### config.mk
export PLATFORM = ihp-sg13g2
export DESIGN_NAME = bus_demux_2ch_4bit
export DESIGN_NICKNAME = d
export VERILOG_FILES = /design/src/rtl/bus_demux_2ch_4bit.sv
export SDC_FILE = /design/constraint.sdc
export NUM_CORES = 1
export LEC_CHECK = 0
export BUFFER_PORTS_ARGS = -buffer_cell sg13g2_buf_4
export CAP_MARGIN = 30
export CORE_AREA = 18 18 81 84
export CTS_CLUSTER_SIZE = 6
export DETAILED_ROUTE_END_ITERATION = 8
export DIE_AREA = 0 0 99 102
export HOLD_SLACK_MARGIN = 0.02
export PLACE_DENSITY = 0.82
export SYNTH_ARGS = -nofsm -noshare
export SYNTH_HDL_FRONTEND = slang
export SYNTH_SLANG_ARGS = --single-unit
### constraint.sdc
create_clock -name clk -period 1 [get_ports clk]
set_input_delay 0.25 -clock clk [delete_from_list [all_inputs] [get_ports clk]]
set_output_delay 0.25 -clock clk [all_outputs]
set_load 0.05 [all_outputs]
### src/rtl/bus_demux_2ch_4bit.sv
// Rebuilds the ch0/ch1 words of a time-shared, select-tagged bus and commits each pair atomically.
// Optional ch0->ch1 idle timeout is built when BUS_DEMUX_TIMEOUT_EN is defined.
module bus_demux_2ch_4bit #(
  parameter int WIDTH   = 4,
  parameter int TIMEOUT = 15
) (
  input  logic             clk,
  input  logic             reset_n,
  input  logic             in_valid,
  input  logic             in_sel,
  input  logic [WIDTH-1:0] in_data,
  input  logic             clear_err,
  output logic [WIDTH-1:0] ch0_data,
  output logic [WIDTH-1:0] ch1_data,
  output logic             pair_valid,
  output logic             seq_err,
  output logic [7:0]       pair_cnt
);

  typedef enum logic {WAIT0, WAIT1} state_t;

  state_t           state_q;
  logic [WIDTH-1:0] shadow0_q;
  logic [WIDTH-1:0] ch0_q;
  logic [WIDTH-1:0] ch1_q;
  logic             pair_valid_q;
  logic             seq_err_q;
  logic [7:0]       pair_cnt_q;
  logic [7:0]       pair_cnt_d;
  logic             tmo_hit;

  always_comb pair_cnt_d = pair_cnt_q + 8'd1;

`ifdef BUS_DEMUX_TIMEOUT_EN
  logic [7:0] tmo_cnt_q;
  logic [7:0] tmo_cnt_d;

  // A valid word at the would-be timeout edge wins, so only idle WAIT1 cycles can fire.
  always_comb begin
    tmo_cnt_d = tmo_cnt_q + 8'd1;
    tmo_hit   = (state_q == WAIT1) && !in_valid && (tmo_cnt_d == 8'(TIMEOUT));
  end

  always_ff @(posedge clk) begin
    if (!reset_n || state_q != WAIT1 || in_valid) begin
      tmo_cnt_q <= '0;
    end else begin
      tmo_cnt_q <= tmo_cnt_d;
    end
  end
`else
  // TIMEOUT only matters when the timer is built.
  always_comb tmo_hit = (TIMEOUT < 0);
`endif

  always_ff @(posedge clk) begin
    if (!reset_n) begin
      state_q      <= WAIT0;
      shadow0_q    <= '0;
      ch0_q        <= '0;
      ch1_q        <= '0;
      pair_valid_q <= 1'b0;
      seq_err_q    <= 1'b0;
      pair_cnt_q   <= '0;
    end else begin
      pair_valid_q <= 1'b0;
      // Clear first so that any error set below in the same cycle takes priority.
      if (clear_err) seq_err_q <= 1'b0;
      case (state_q)
        WAIT0: begin
          if (in_valid) begin
            if (!in_sel) begin
              shadow0_q <= in_data;
              state_q   <= WAIT1;
            end else begin
              seq_err_q <= 1'b1;
            end
          end
        end
        WAIT1: begin
          if (in_valid) begin
            if (in_sel) begin
              ch0_q        <= shadow0_q;
              ch1_q        <= in_data;
              pair_cnt_q   <= pair_cnt_d;
              pair_valid_q <= 1'b1;
              state_q      <= WAIT0;
            end else begin
              shadow0_q <= in_data;
              seq_err_q <= 1'b1;
            end
          end else if (tmo_hit) begin
            shadow0_q <= '0;
            seq_err_q <= 1'b1;
            state_q   <= WAIT0;
          end
        end
        default: state_q <= WAIT0;
      endcase
    end
  end

  assign ch0_data   = ch0_q;
  assign ch1_data   = ch1_q;
  assign pair_valid = pair_valid_q;
  assign seq_err    = seq_err_q;
  assign pair_cnt   = pair_cnt_q;

endmodule

-- Word level (Yosys, flattened, before mapping)
Cells that the tools add are included.
- flip-flop bits (word level): 23
- bits of input ports: 9
- output and inout bits: 18
- $add $sub $neg: 1
- muxes and demuxes: 13
- bitwise operators: 2
- reduce and logical (&&, ||, !) cells: 3
- operators by type and width (operator ; number):
    1-bit two-way mux ; 9
    8-bit by 1-bit adder with 8-bit output, second input constant ; 1
    4-bit two-way mux ; 2
    3-bit AND reduction ; 2
    1-bit one-hot mux with 2 select lines ; 2
    1-bit inverter ; 2
    2-bit AND reduction ; 1

-- Logic depth before layout (Yosys ltp)
Gate-level depths: netlist (run 1).
- depth in word-level cells: 4
- mapped depth: 4
- mapped depth without buffers: 3

-- Least setup slack after synthesis (run 1)
No wires, ideal clock.
- path kind: flip-flop to flip-flop
- start: reg pair_cnt_q[2], in the netlist pair_cnt[2]
- end: reg pair_cnt_q[7], in the netlist pair_cnt[7]
- library setup time: 0.122 ns
- arrival time: 0.885 ns
- path slack: -0.006 ns
- stages on the path, launching flop included: 4
- path buffers: 0
- clock period less this slack: 1.006 ns
- cells stage by stage: dfrbpq_1 > nand4_1 > nor3_1 > mux2_1
- cells in the longest elaborated chain, start to end: 1
- RTL lines (what ; line ; text):
    start, declared ; 28 ; logic [7:0] pair_cnt_q;
    start signal, assigned ; 85 ; pair_cnt_q <= pair_cnt_d;
    8-bit by 1-bit adder with 8-bit output ; 32 ; always_comb pair_cnt_d = pair_cnt_q + 8'd1;
No other way between the ends.
A chain may end at the register's enable or synchronous reset.

-- Worst setup path in the final report (run 1)
- start: reg state_q
- end: reg pair_cnt_q[7], in the netlist pair_cnt[7]
- cells in the longest elaborated chain, start to end: 1
- RTL lines (what ; line ; text):
    start, declared ; 22 ; state_t state_q;
    start signal, assigned ; 58 ; state_q <= WAIT0;
    start signal, assigned ; 74 ; state_q <= WAIT1;
    start signal, assigned ; 87 ; state_q <= WAIT0;
    3-bit AND reduction (no source line) ; - ;
No other way between the ends.

==> results.yml, run 1 <==
status:
  run_status: "complete, no violations"
synthesis:
  ys_warn_count: 1
  synth_cells: 101
  synth_seq_cells: 23
  synth_seq_area_share: 0.585
  ys.flop_type: "dfrbpq_1"
  avgSynthCellArea_um2: 19.1
  netlist_area_mm2: 0.00193
  ys_types: 23
min_path:
  hold_path_class: "input pin to flop"
detailed_routing:
  routed_wl_mm: 3.27
  antenna_left: 0
  drc: 0
  first_iter_violations: 54
  vias_per_cell: 4.82
  drt_pass1_iterations: 4
  vias: 766
  routedWlPerCell_um: 20.5
setup_path:
  crit_buf_inv: 0
  rr_startpoint: "state_q"
  endpoint: "pair_cnt[7]"
  slowest_delay_ps: 260
  path_max_fanout: 6
  ff2ff_setup_slack_ps: 60
  crit_required_ps: 1100
  reg2reg_to: "pair_cnt[7]"
  cp-start-kind: "flop"
  crit_type: "flop to flop"
  crit_arrival_ps: 1050
  setup.worst_path.start: "state_q"
  end_kind: "flop"
  worst_path_max_delay_cell: "dfrbpq_1"
  cp_cell_sequence: "nand4_1, nor3_1, mux2_1"
  cp.depth: 3
  critPathTopFamily: "simple AND/OR/NAND/NOR gates"
  r2r.worst_path.cells: 3
global_routing:
  grt_pass1_wl_mm: 5.49
  grt_max_degree: 9
  grt_usage: 0.0499
  antenna_found_initial: 0
  grtUsagemetal3: 0.0736
  busiest_layer: "Metal2"
  grt_use_metal4: 0
  grt_pass1_vias: 837
  use_metal2: 0.132
  grt_overflow: 0
clock_network:
  cts_resized: 0
  cts_buffer_depth: 2
  hold_buffers: 0
  clk_latency_ps: 210
  cts_setup_buffers: 0
  cts_made_buffers: 5
  htree_levels: 2
  cts_root_buf: "buf_2"
  clkTransAtPathRegs_ps: 70
  cts_tree: "built"
  cts_sinks: 23
floorplanning:
  placeableCoreArea_mm2: 0.00401
  initial_core_util: 0.481
  fp.dieArea_mm2: 0.0101
  num_rows: 17
  die_y_um: 102
  nWellTaps: 0
  die-width_um: 99
  pin_count: 27
sta:
  finalClockSkew_ps: 7.96
  setup_viol: 0
  drv_fanout: 0
  finalMaxSlewViolations: 0
  fin_crit_sh: 0.944
  rsz0062_at_grt: "no"
  fin_setup_tns_ps: 0
  finalCriticalPeriod_ps: 944
  hold_violations: 0
  worstMarginPinSlew_ps: 212
  maxSlewHeadroom: 0.916
  max_freq_mhz: 1060
finish:
  syn_to_final_growth_pct: 32.4
  utilization: 0.636
  final_area_mm2: 0.00255
  antenna_cells: 0
  drive_gt1_frac: 0.245
  multi_input_area_um2: 728
  ff_latch_area_mm2: 0.00113
  fillers: 203
  fin_nets: 167
power:
  max-vdd-ir-drop_uv: 2740
  power.leakage_nw: 105
  powerDensity_mw_per_mm2: 661
placed_design:
  hpwl_mm: 2.61
  port_buffers: 26
  gp_congestion: 0.490
  placed_area_mm2: 0.00249
job:
  cap_violations: 0
## logic make-up after synthesis
| group | after synthesis | synth area share |
|---|---|---|
| buffers and inverters | 10 | 0.0339 |
| other | 1 | 0.00377 |
| and+or+nand+nor | 41 | 0.194 |
| xor gates and xnor gates | 3 | 0.0226 |
| muxes | 11 | 0.104 |
| AOI/OAI and AO/OA | 12 | 0.0574 |
| DFF | 23 | 0.585 |
## cell usage after synthesis (2+ instances only)
cell type,n,area share
a21oi_1,8,0.038
mux2_1,11,0.10
dfrbpq_1,23,0.58
nor2_1,8,0.030
buf_2,2,0.0094
buf_1,2,0.0075
and2_1,11,0.052
inv_1,6,0.017
nand4_1,3,0.017
xnor2_1,2,0.015
nor3_1,3,0.014
nand3_1,2,0.0094
nand2_1,5,0.019
o21ai_1,3,0.014
nand2b_1,4,0.019
## report_power, final
group | internal [W] | total [W] | switching (W)
Clock | 0.000125 | 0.000329 | 0.000203
Sequential | 0.00125 | 0.00126 | 0.00000776
Combinational | 0.0000427 | 0.0000967 | 0.0000540
## state kept, by name, summed over array words and instances (netlist names)
signal	count
pair_cnt	8
shadow0_q	4
seq_err	1
state_q	1
pair_valid	1
ch0_data	4
ch1_data	4
## routing by layer
metal | up-vias | wire [um]
Metal1 | 447 | -
Metal2 | 319 | 1960
Metal3 | 0 | 1310
Metal4 | 0 | 0
Metal5 | - | 0
## final cells by class
type	instances	share of cell area
timing repair buffer	32	0.166
multi-input combinational	67	0.285
inverter	6	0.0128
tie	23	0.0654
sequential	23	0.445
clock buffer	7	0.0235
clock inverter	1	0.00213
## placed cells by master (no fill, tap or decap), types with 2 or more instances in the layout
| cell type | count |
|---|---|
| buf_4 | 26 |
| tiehi | 23 |
| dfrbpq_1 | 19 |
| mux2_1 | 11 |
| and2_1 | 11 |
| a21oi_1 | 8 |
| nor2_1 | 8 |
| inv_1 | 7 |
| buf_2 | 7 |
| buf_1 | 6 |
| nand2_1 | 5 |
| nand2b_1 | 4 |
| dfrbpq_2 | 4 |
| nand4_1 | 3 |
| nor3_1 | 3 |
| o21ai_1 | 3 |
| nand3_1 | 2 |
| xnor2_1 | 2 |
## per-stage QoR
stage	instances	power, W	setup slack, ps	hold WS (ps)
floorplan	123	0.00134	9.78	281
global placement	151	0.00138	10.1	292
detailed placement	151	0.00138	-22.5	300
CTS	159	0.00169	63.8	213
global route	159	0.00174	13.6	192
finish	159	0.00169	56.4	209
## worst min-delay path by stage
stage / end / start / cells past startpoint / slack (ps)
2_1_floorplan: shadow0_q[3] / shadow0_q[3] / 2 / 280
3_3_place_gp: shadow0_q[0] / shadow0_q[0] / 2 / 290
3_5_place_dp: shadow0_q[2] / shadow0_q[2] / 2 / 300
4_1_cts: shadow0_q[1] / in_data[1] / 3 / 210
5_1_grt: shadow0_q[0] / in_data[0] / 3 / 190
6_report: ch1_data[1] / reset_n / 2 / 210
Power figures use the tool's default switching activity.
==> inputs of run 2 (changes only) <==
RECOVER_POWER = 25   (was default)
==> results.yml, run 2 (synthesized netlist as in run 1, its figures left out) <==
clock_network:
  cts_made_buffers: 5
  cts_root_buf: "buf_2"
  cts_resized: 0
  clkTransAtPathRegs_ps: 70
  cts_buffer_depth: 2
  clk_latency_ps: 210
  cts_tree: "built"
  cts_sinks: 23
  htree_levels: 2
  cts_setup_buffers: 0
  hold_buffers: 0
global_routing:
  grt_pass1_wl_mm: 5.49
  grt_overflow: 0
  grt_max_degree: 9
  grt_pass1_vias: 837
  antenna_found_initial: 0
  grt_usage: 0.0499
detailed_routing:
  drc: 0
  vias_per_cell: 4.87
  vias: 775
  antenna_left: 0
  routedWlPerCell_um: 20.5
  routed_wl_mm: 3.25
  drt_pass1_iterations: 4
  first_iter_violations: 50
floorplanning:
  initial_core_util: 0.481
  die_y_um: 102
  die-width_um: 99
  pin_count: 27
  nWellTaps: 0
  num_rows: 17
  placeableCoreArea_mm2: 0.00401
  fp.dieArea_mm2: 0.0101
finish:
  final_cell_mix: "23 x tiehi, 22 x buf_4, 19 x dfrbpq_1"
  final_area_mm2: 0.00252
  fin_nets: 167
  utilization: 0.628
  syn_to_final_growth_pct: 30.6
  final_common_cell: "tiehi"
  antenna_cells: 0
  drive_gt1_frac: 0.208
  largest_reg_flops: 8
setup_path:
  path_max_fanout: 6
  cp-start-kind: "flop"
  cp_cell_sequence: "nand4_1, nor3_1, mux2_1"
  crit_required_ps: 1100
  crit_type: "flop to flop"
  slowest_delay_ps: 260
  crit_buf_inv: 0
  crit_arrival_ps: 1050
  worst_path_max_delay_cell: "dfrbpq_1"
  critPathTopFamily: "simple AND/OR/NAND/NOR gates"
  end_kind: "flop"
sta:
  max_freq_mhz: 1060
  hold_violations: 0
  rsz0062_at_grt: "no"
  finalClockSkew_ps: 8.67
  finalMaxSlewViolations: 0
  fin_crit_sh: 0.945
  finalCriticalPeriod_ps: 945
  maxSlewHeadroom: 0.910
  fin_setup_tns_ps: 0
  drv_fanout: 0
  setup_viol: 0
  fin_hold_ws_ps: 209
  worstMarginPinSlew_ps: 225
min_path:
  hold_path_class: "input pin to flop"
placed_design:
  placed_area_mm2: 0.00249
  port_buffers: 26
  hpwl_mm: 2.61
  gp_congestion: 0.490
job:
  cap_violations: 0
status:
  run_status: "complete, no violations"
power:
  power.leakage_nw: 106
  powerDensity_mw_per_mm2: 667
  max-vdd-ir-drop_uv: 2750
run 2: layout make-up:
type,instances,area (um^2)
multi-input combinational,67,724
clock inverter,1,5.44
sequential,23,1130
tie,23,167
timing repair buffer,32,394
fill,206,1490
inverter,6,32.7
clock buffer,7,59.9
run 2: routing by layer:
metal	vias to the layer above	global-route usage	wire, um
Metal1	447	-	-
Metal2	326	0.132	1940
Metal3	2	0.0736	1310
Metal4	0	0	2
Metal5	-	0	0
run 2: through the flow:
stage / cells / total power [W] / setup WS, ps
6_report: 159 / 0.00168 / 54.9
5_1_grt: 159 / 0.00173 / 13.5
4_1_cts: 159 / 0.00169 / 63.8
3_5_place_dp: 151 / 0.00138 / -22.5
3_3_place_gp: 151 / 0.00138 / 10.1
2_1_floorplan: 123 / 0.00134 / 9.78
run 2: report_power, final:
group          internal (W)  switching [W]  total (W)
Clock              0.000125       0.000203   0.000328
Combinational     0.0000379      0.0000537  0.0000916
Sequential          0.00125     0.00000749    0.00126
run 2: final timing paths:
kind / start / end / slack [ps] / cells after the start
worst max register to register: state_q / pair_cnt[7] / 50 / 3
worst max-delay path: state_q / pair_cnt[7] / 50 / 3
worst min register to register: shadow0_q[2] / shadow0_q[2] / 320 / 2
worst min-delay path: reset_n / ch1_data[1] / 210 / 2
run 2: worst reg2reg max path, stage delays in order, from the launching register on:
cell and delay (ps):
dfrbpq_1 260, nand4_1 220, nor3_1 180, mux2_1 190
==> inputs of run 3 (changes only) <==
PLACE_DENSITY = 0.78   (was 0.82)
==> results.yml, run 3 (synthesized netlist as in run 1, its figures left out) <==
finish:
  antenna_cells: 0
  final_common_cell: "buf_4"
  syn_to_final_growth_pct: 32.5
  utilization: 0.637
  final_cell_mix: "24 x buf_4, 23 x tiehi, 18 x dfrbpq_1, 11 x mux2_1, 11 x and2_1"
  fin_nets: 168
  drive_gt1_frac: 0.244
  final_area_mm2: 0.00255
  largest_reg_flops: 8
min_path:
  hold_path_class: "input pin to flop"
  min-delay-start: "in_data[2]"
setup_path:
  setup.worst_path.start: "state_q"
  rr_startpoint: "state_q"
  cp_cell_sequence: "nand4_1, nor3_1, mux2_1"
  crit_buf_inv: 0
  crit_required_ps: 1100
  cp-start-kind: "flop"
  critPathTopFamily: "simple AND/OR/NAND/NOR gates"
  worst_path_max_delay_cell: "dfrbpq_2"
  crit_type: "flop to flop"
  end_kind: "flop"
  path_max_fanout: 6
  crit_arrival_ps: 1020
  slowest_delay_ps: 240
global_routing:
  grt_overflow: 0
  grt_max_degree: 9
  grt_pass1_vias: 864
  grt_pass1_wl_mm: 5.34
  grt_usage: 0.0499
  antenna_found_initial: 0
placed_design:
  gp_congestion: 0.488
  placed_area_mm2: 0.00249
  place_ws_ps: -29.3
  port_buffers: 26
  hpwl_mm: 2.55
detailed_routing:
  antenna_left: 0
  drc: 0
  routed_wl_mm: 3.30
  routedWlPerCell_um: 20.6
  vias_per_cell: 5.03
  vias: 805
  first_iter_violations: 47
  drt_pass1_iterations: 4
sta:
  max_freq_mhz: 1090
  worstMarginPinSlew_ps: 225
  maxSlewHeadroom: 0.910
  hold_violations: 0
  fin_setup_tns_ps: 0
  setup_viol: 0
  finalCriticalPeriod_ps: 917
  layout_setup_ws_ps: 83.1
  rsz0062_at_grt: "no"
  finalClockSkew_ps: 6.52
  finalMaxSlewViolations: 0
  drv_fanout: 0
  fin_crit_sh: 0.917
floorplanning:
  die_y_um: 102
  num_rows: 17
  pin_count: 27
  placeableCoreArea_mm2: 0.00401
  initial_core_util: 0.481
  die-width_um: 99
  fp.dieArea_mm2: 0.0101
  nWellTaps: 0
clock_network:
  cts_sinks: 23
  htree_levels: 2
  clk_latency_ps: 210
  cts_made_buffers: 5
  cts_buffer_depth: 2
  hold_buffers: 0
  cts_root_buf: "buf_2"
  clkTransAtPathRegs_ps: 70
  cts_tree: "built"
power:
  seq_power_share: 0.750
  max-vdd-ir-drop_uv: 7300
  p_int_w: 0.00142
  p_clk_frac: 0.193
  swShare: 0.155
  powerDensity_mw_per_mm2: 658
  power.leakage_nw: 104
  p_comb_frac: 0.057
  p_sw_w: 0.000261
status:
  run_status: "complete, no violations"
job:
  cap_violations: 0
## run 3: what timing repair did
item                                    4_1_cts  5_1_grt
resized for setup                             0        2
hold endpoints to repair                      0        0
setup buffers                                 0        1
endpoints found under the setup margin        0        1
## run 3: path summary, 6_finish.rpt
| check | endpoint | slack, ps | depth (start not counted) |
|---|---|---|---|
| hold reg to reg | shadow0_q[3] | 310 | 2 |
| hold / removal | shadow0_q[2] | 210 | 3 |
| setup reg to reg | pair_cnt[6] | 80 | 3 |
| setup / recovery | pair_cnt[6] | 80 | 3 |
## run 3: through the flow
stage,total power [W],hold WS [ps],instances
global placement,0.00138,292,151
detailed placement,0.00138,298,151
global route,0.00174,191,160
CTS,0.00169,210,159
floorplan,0.00134,281,123
finish,0.00168,208,160
## run 3: power groups by stage
stage               clock network (W)   logic, W  registers (W)
global placement                    0  0.0000936        0.00128
finish                       0.000325  0.0000950        0.00126
CTS                          0.000334  0.0000959        0.00126
floorplan                           0  0.0000420        0.00130
detailed placement                  0  0.0000953        0.00129
global route                 0.000375   0.000105        0.00126
## run 3: area by class of cell
cell class / count / area [um^2]
multi-input combinational: 67 / 735
sequential: 23 / 1140
inverter: 6 / 32.7
clock inverter: 1 / 5.44
fill: 212 / 1460
timing repair buffer: 33 / 417
clock buffer: 7 / 59.9
tie: 23 / 167
## run 3: worst register-to-register path, stage by stage (launching register included)
cell	delay [ps]
dfrbpq_2	240
nand4_1	220
nor3_1	170
mux2_1	190
## run 3: routing by layer
layer	wire [um]	GRT usage	part of all wire	vias to the layer above
Metal1	-	-	-	450
Metal2	1890	0.128	0.57	351
Metal3	1400	0.0762	0.42	4
Metal4	12	0	0.0036	0
Metal5	0	0	0	-
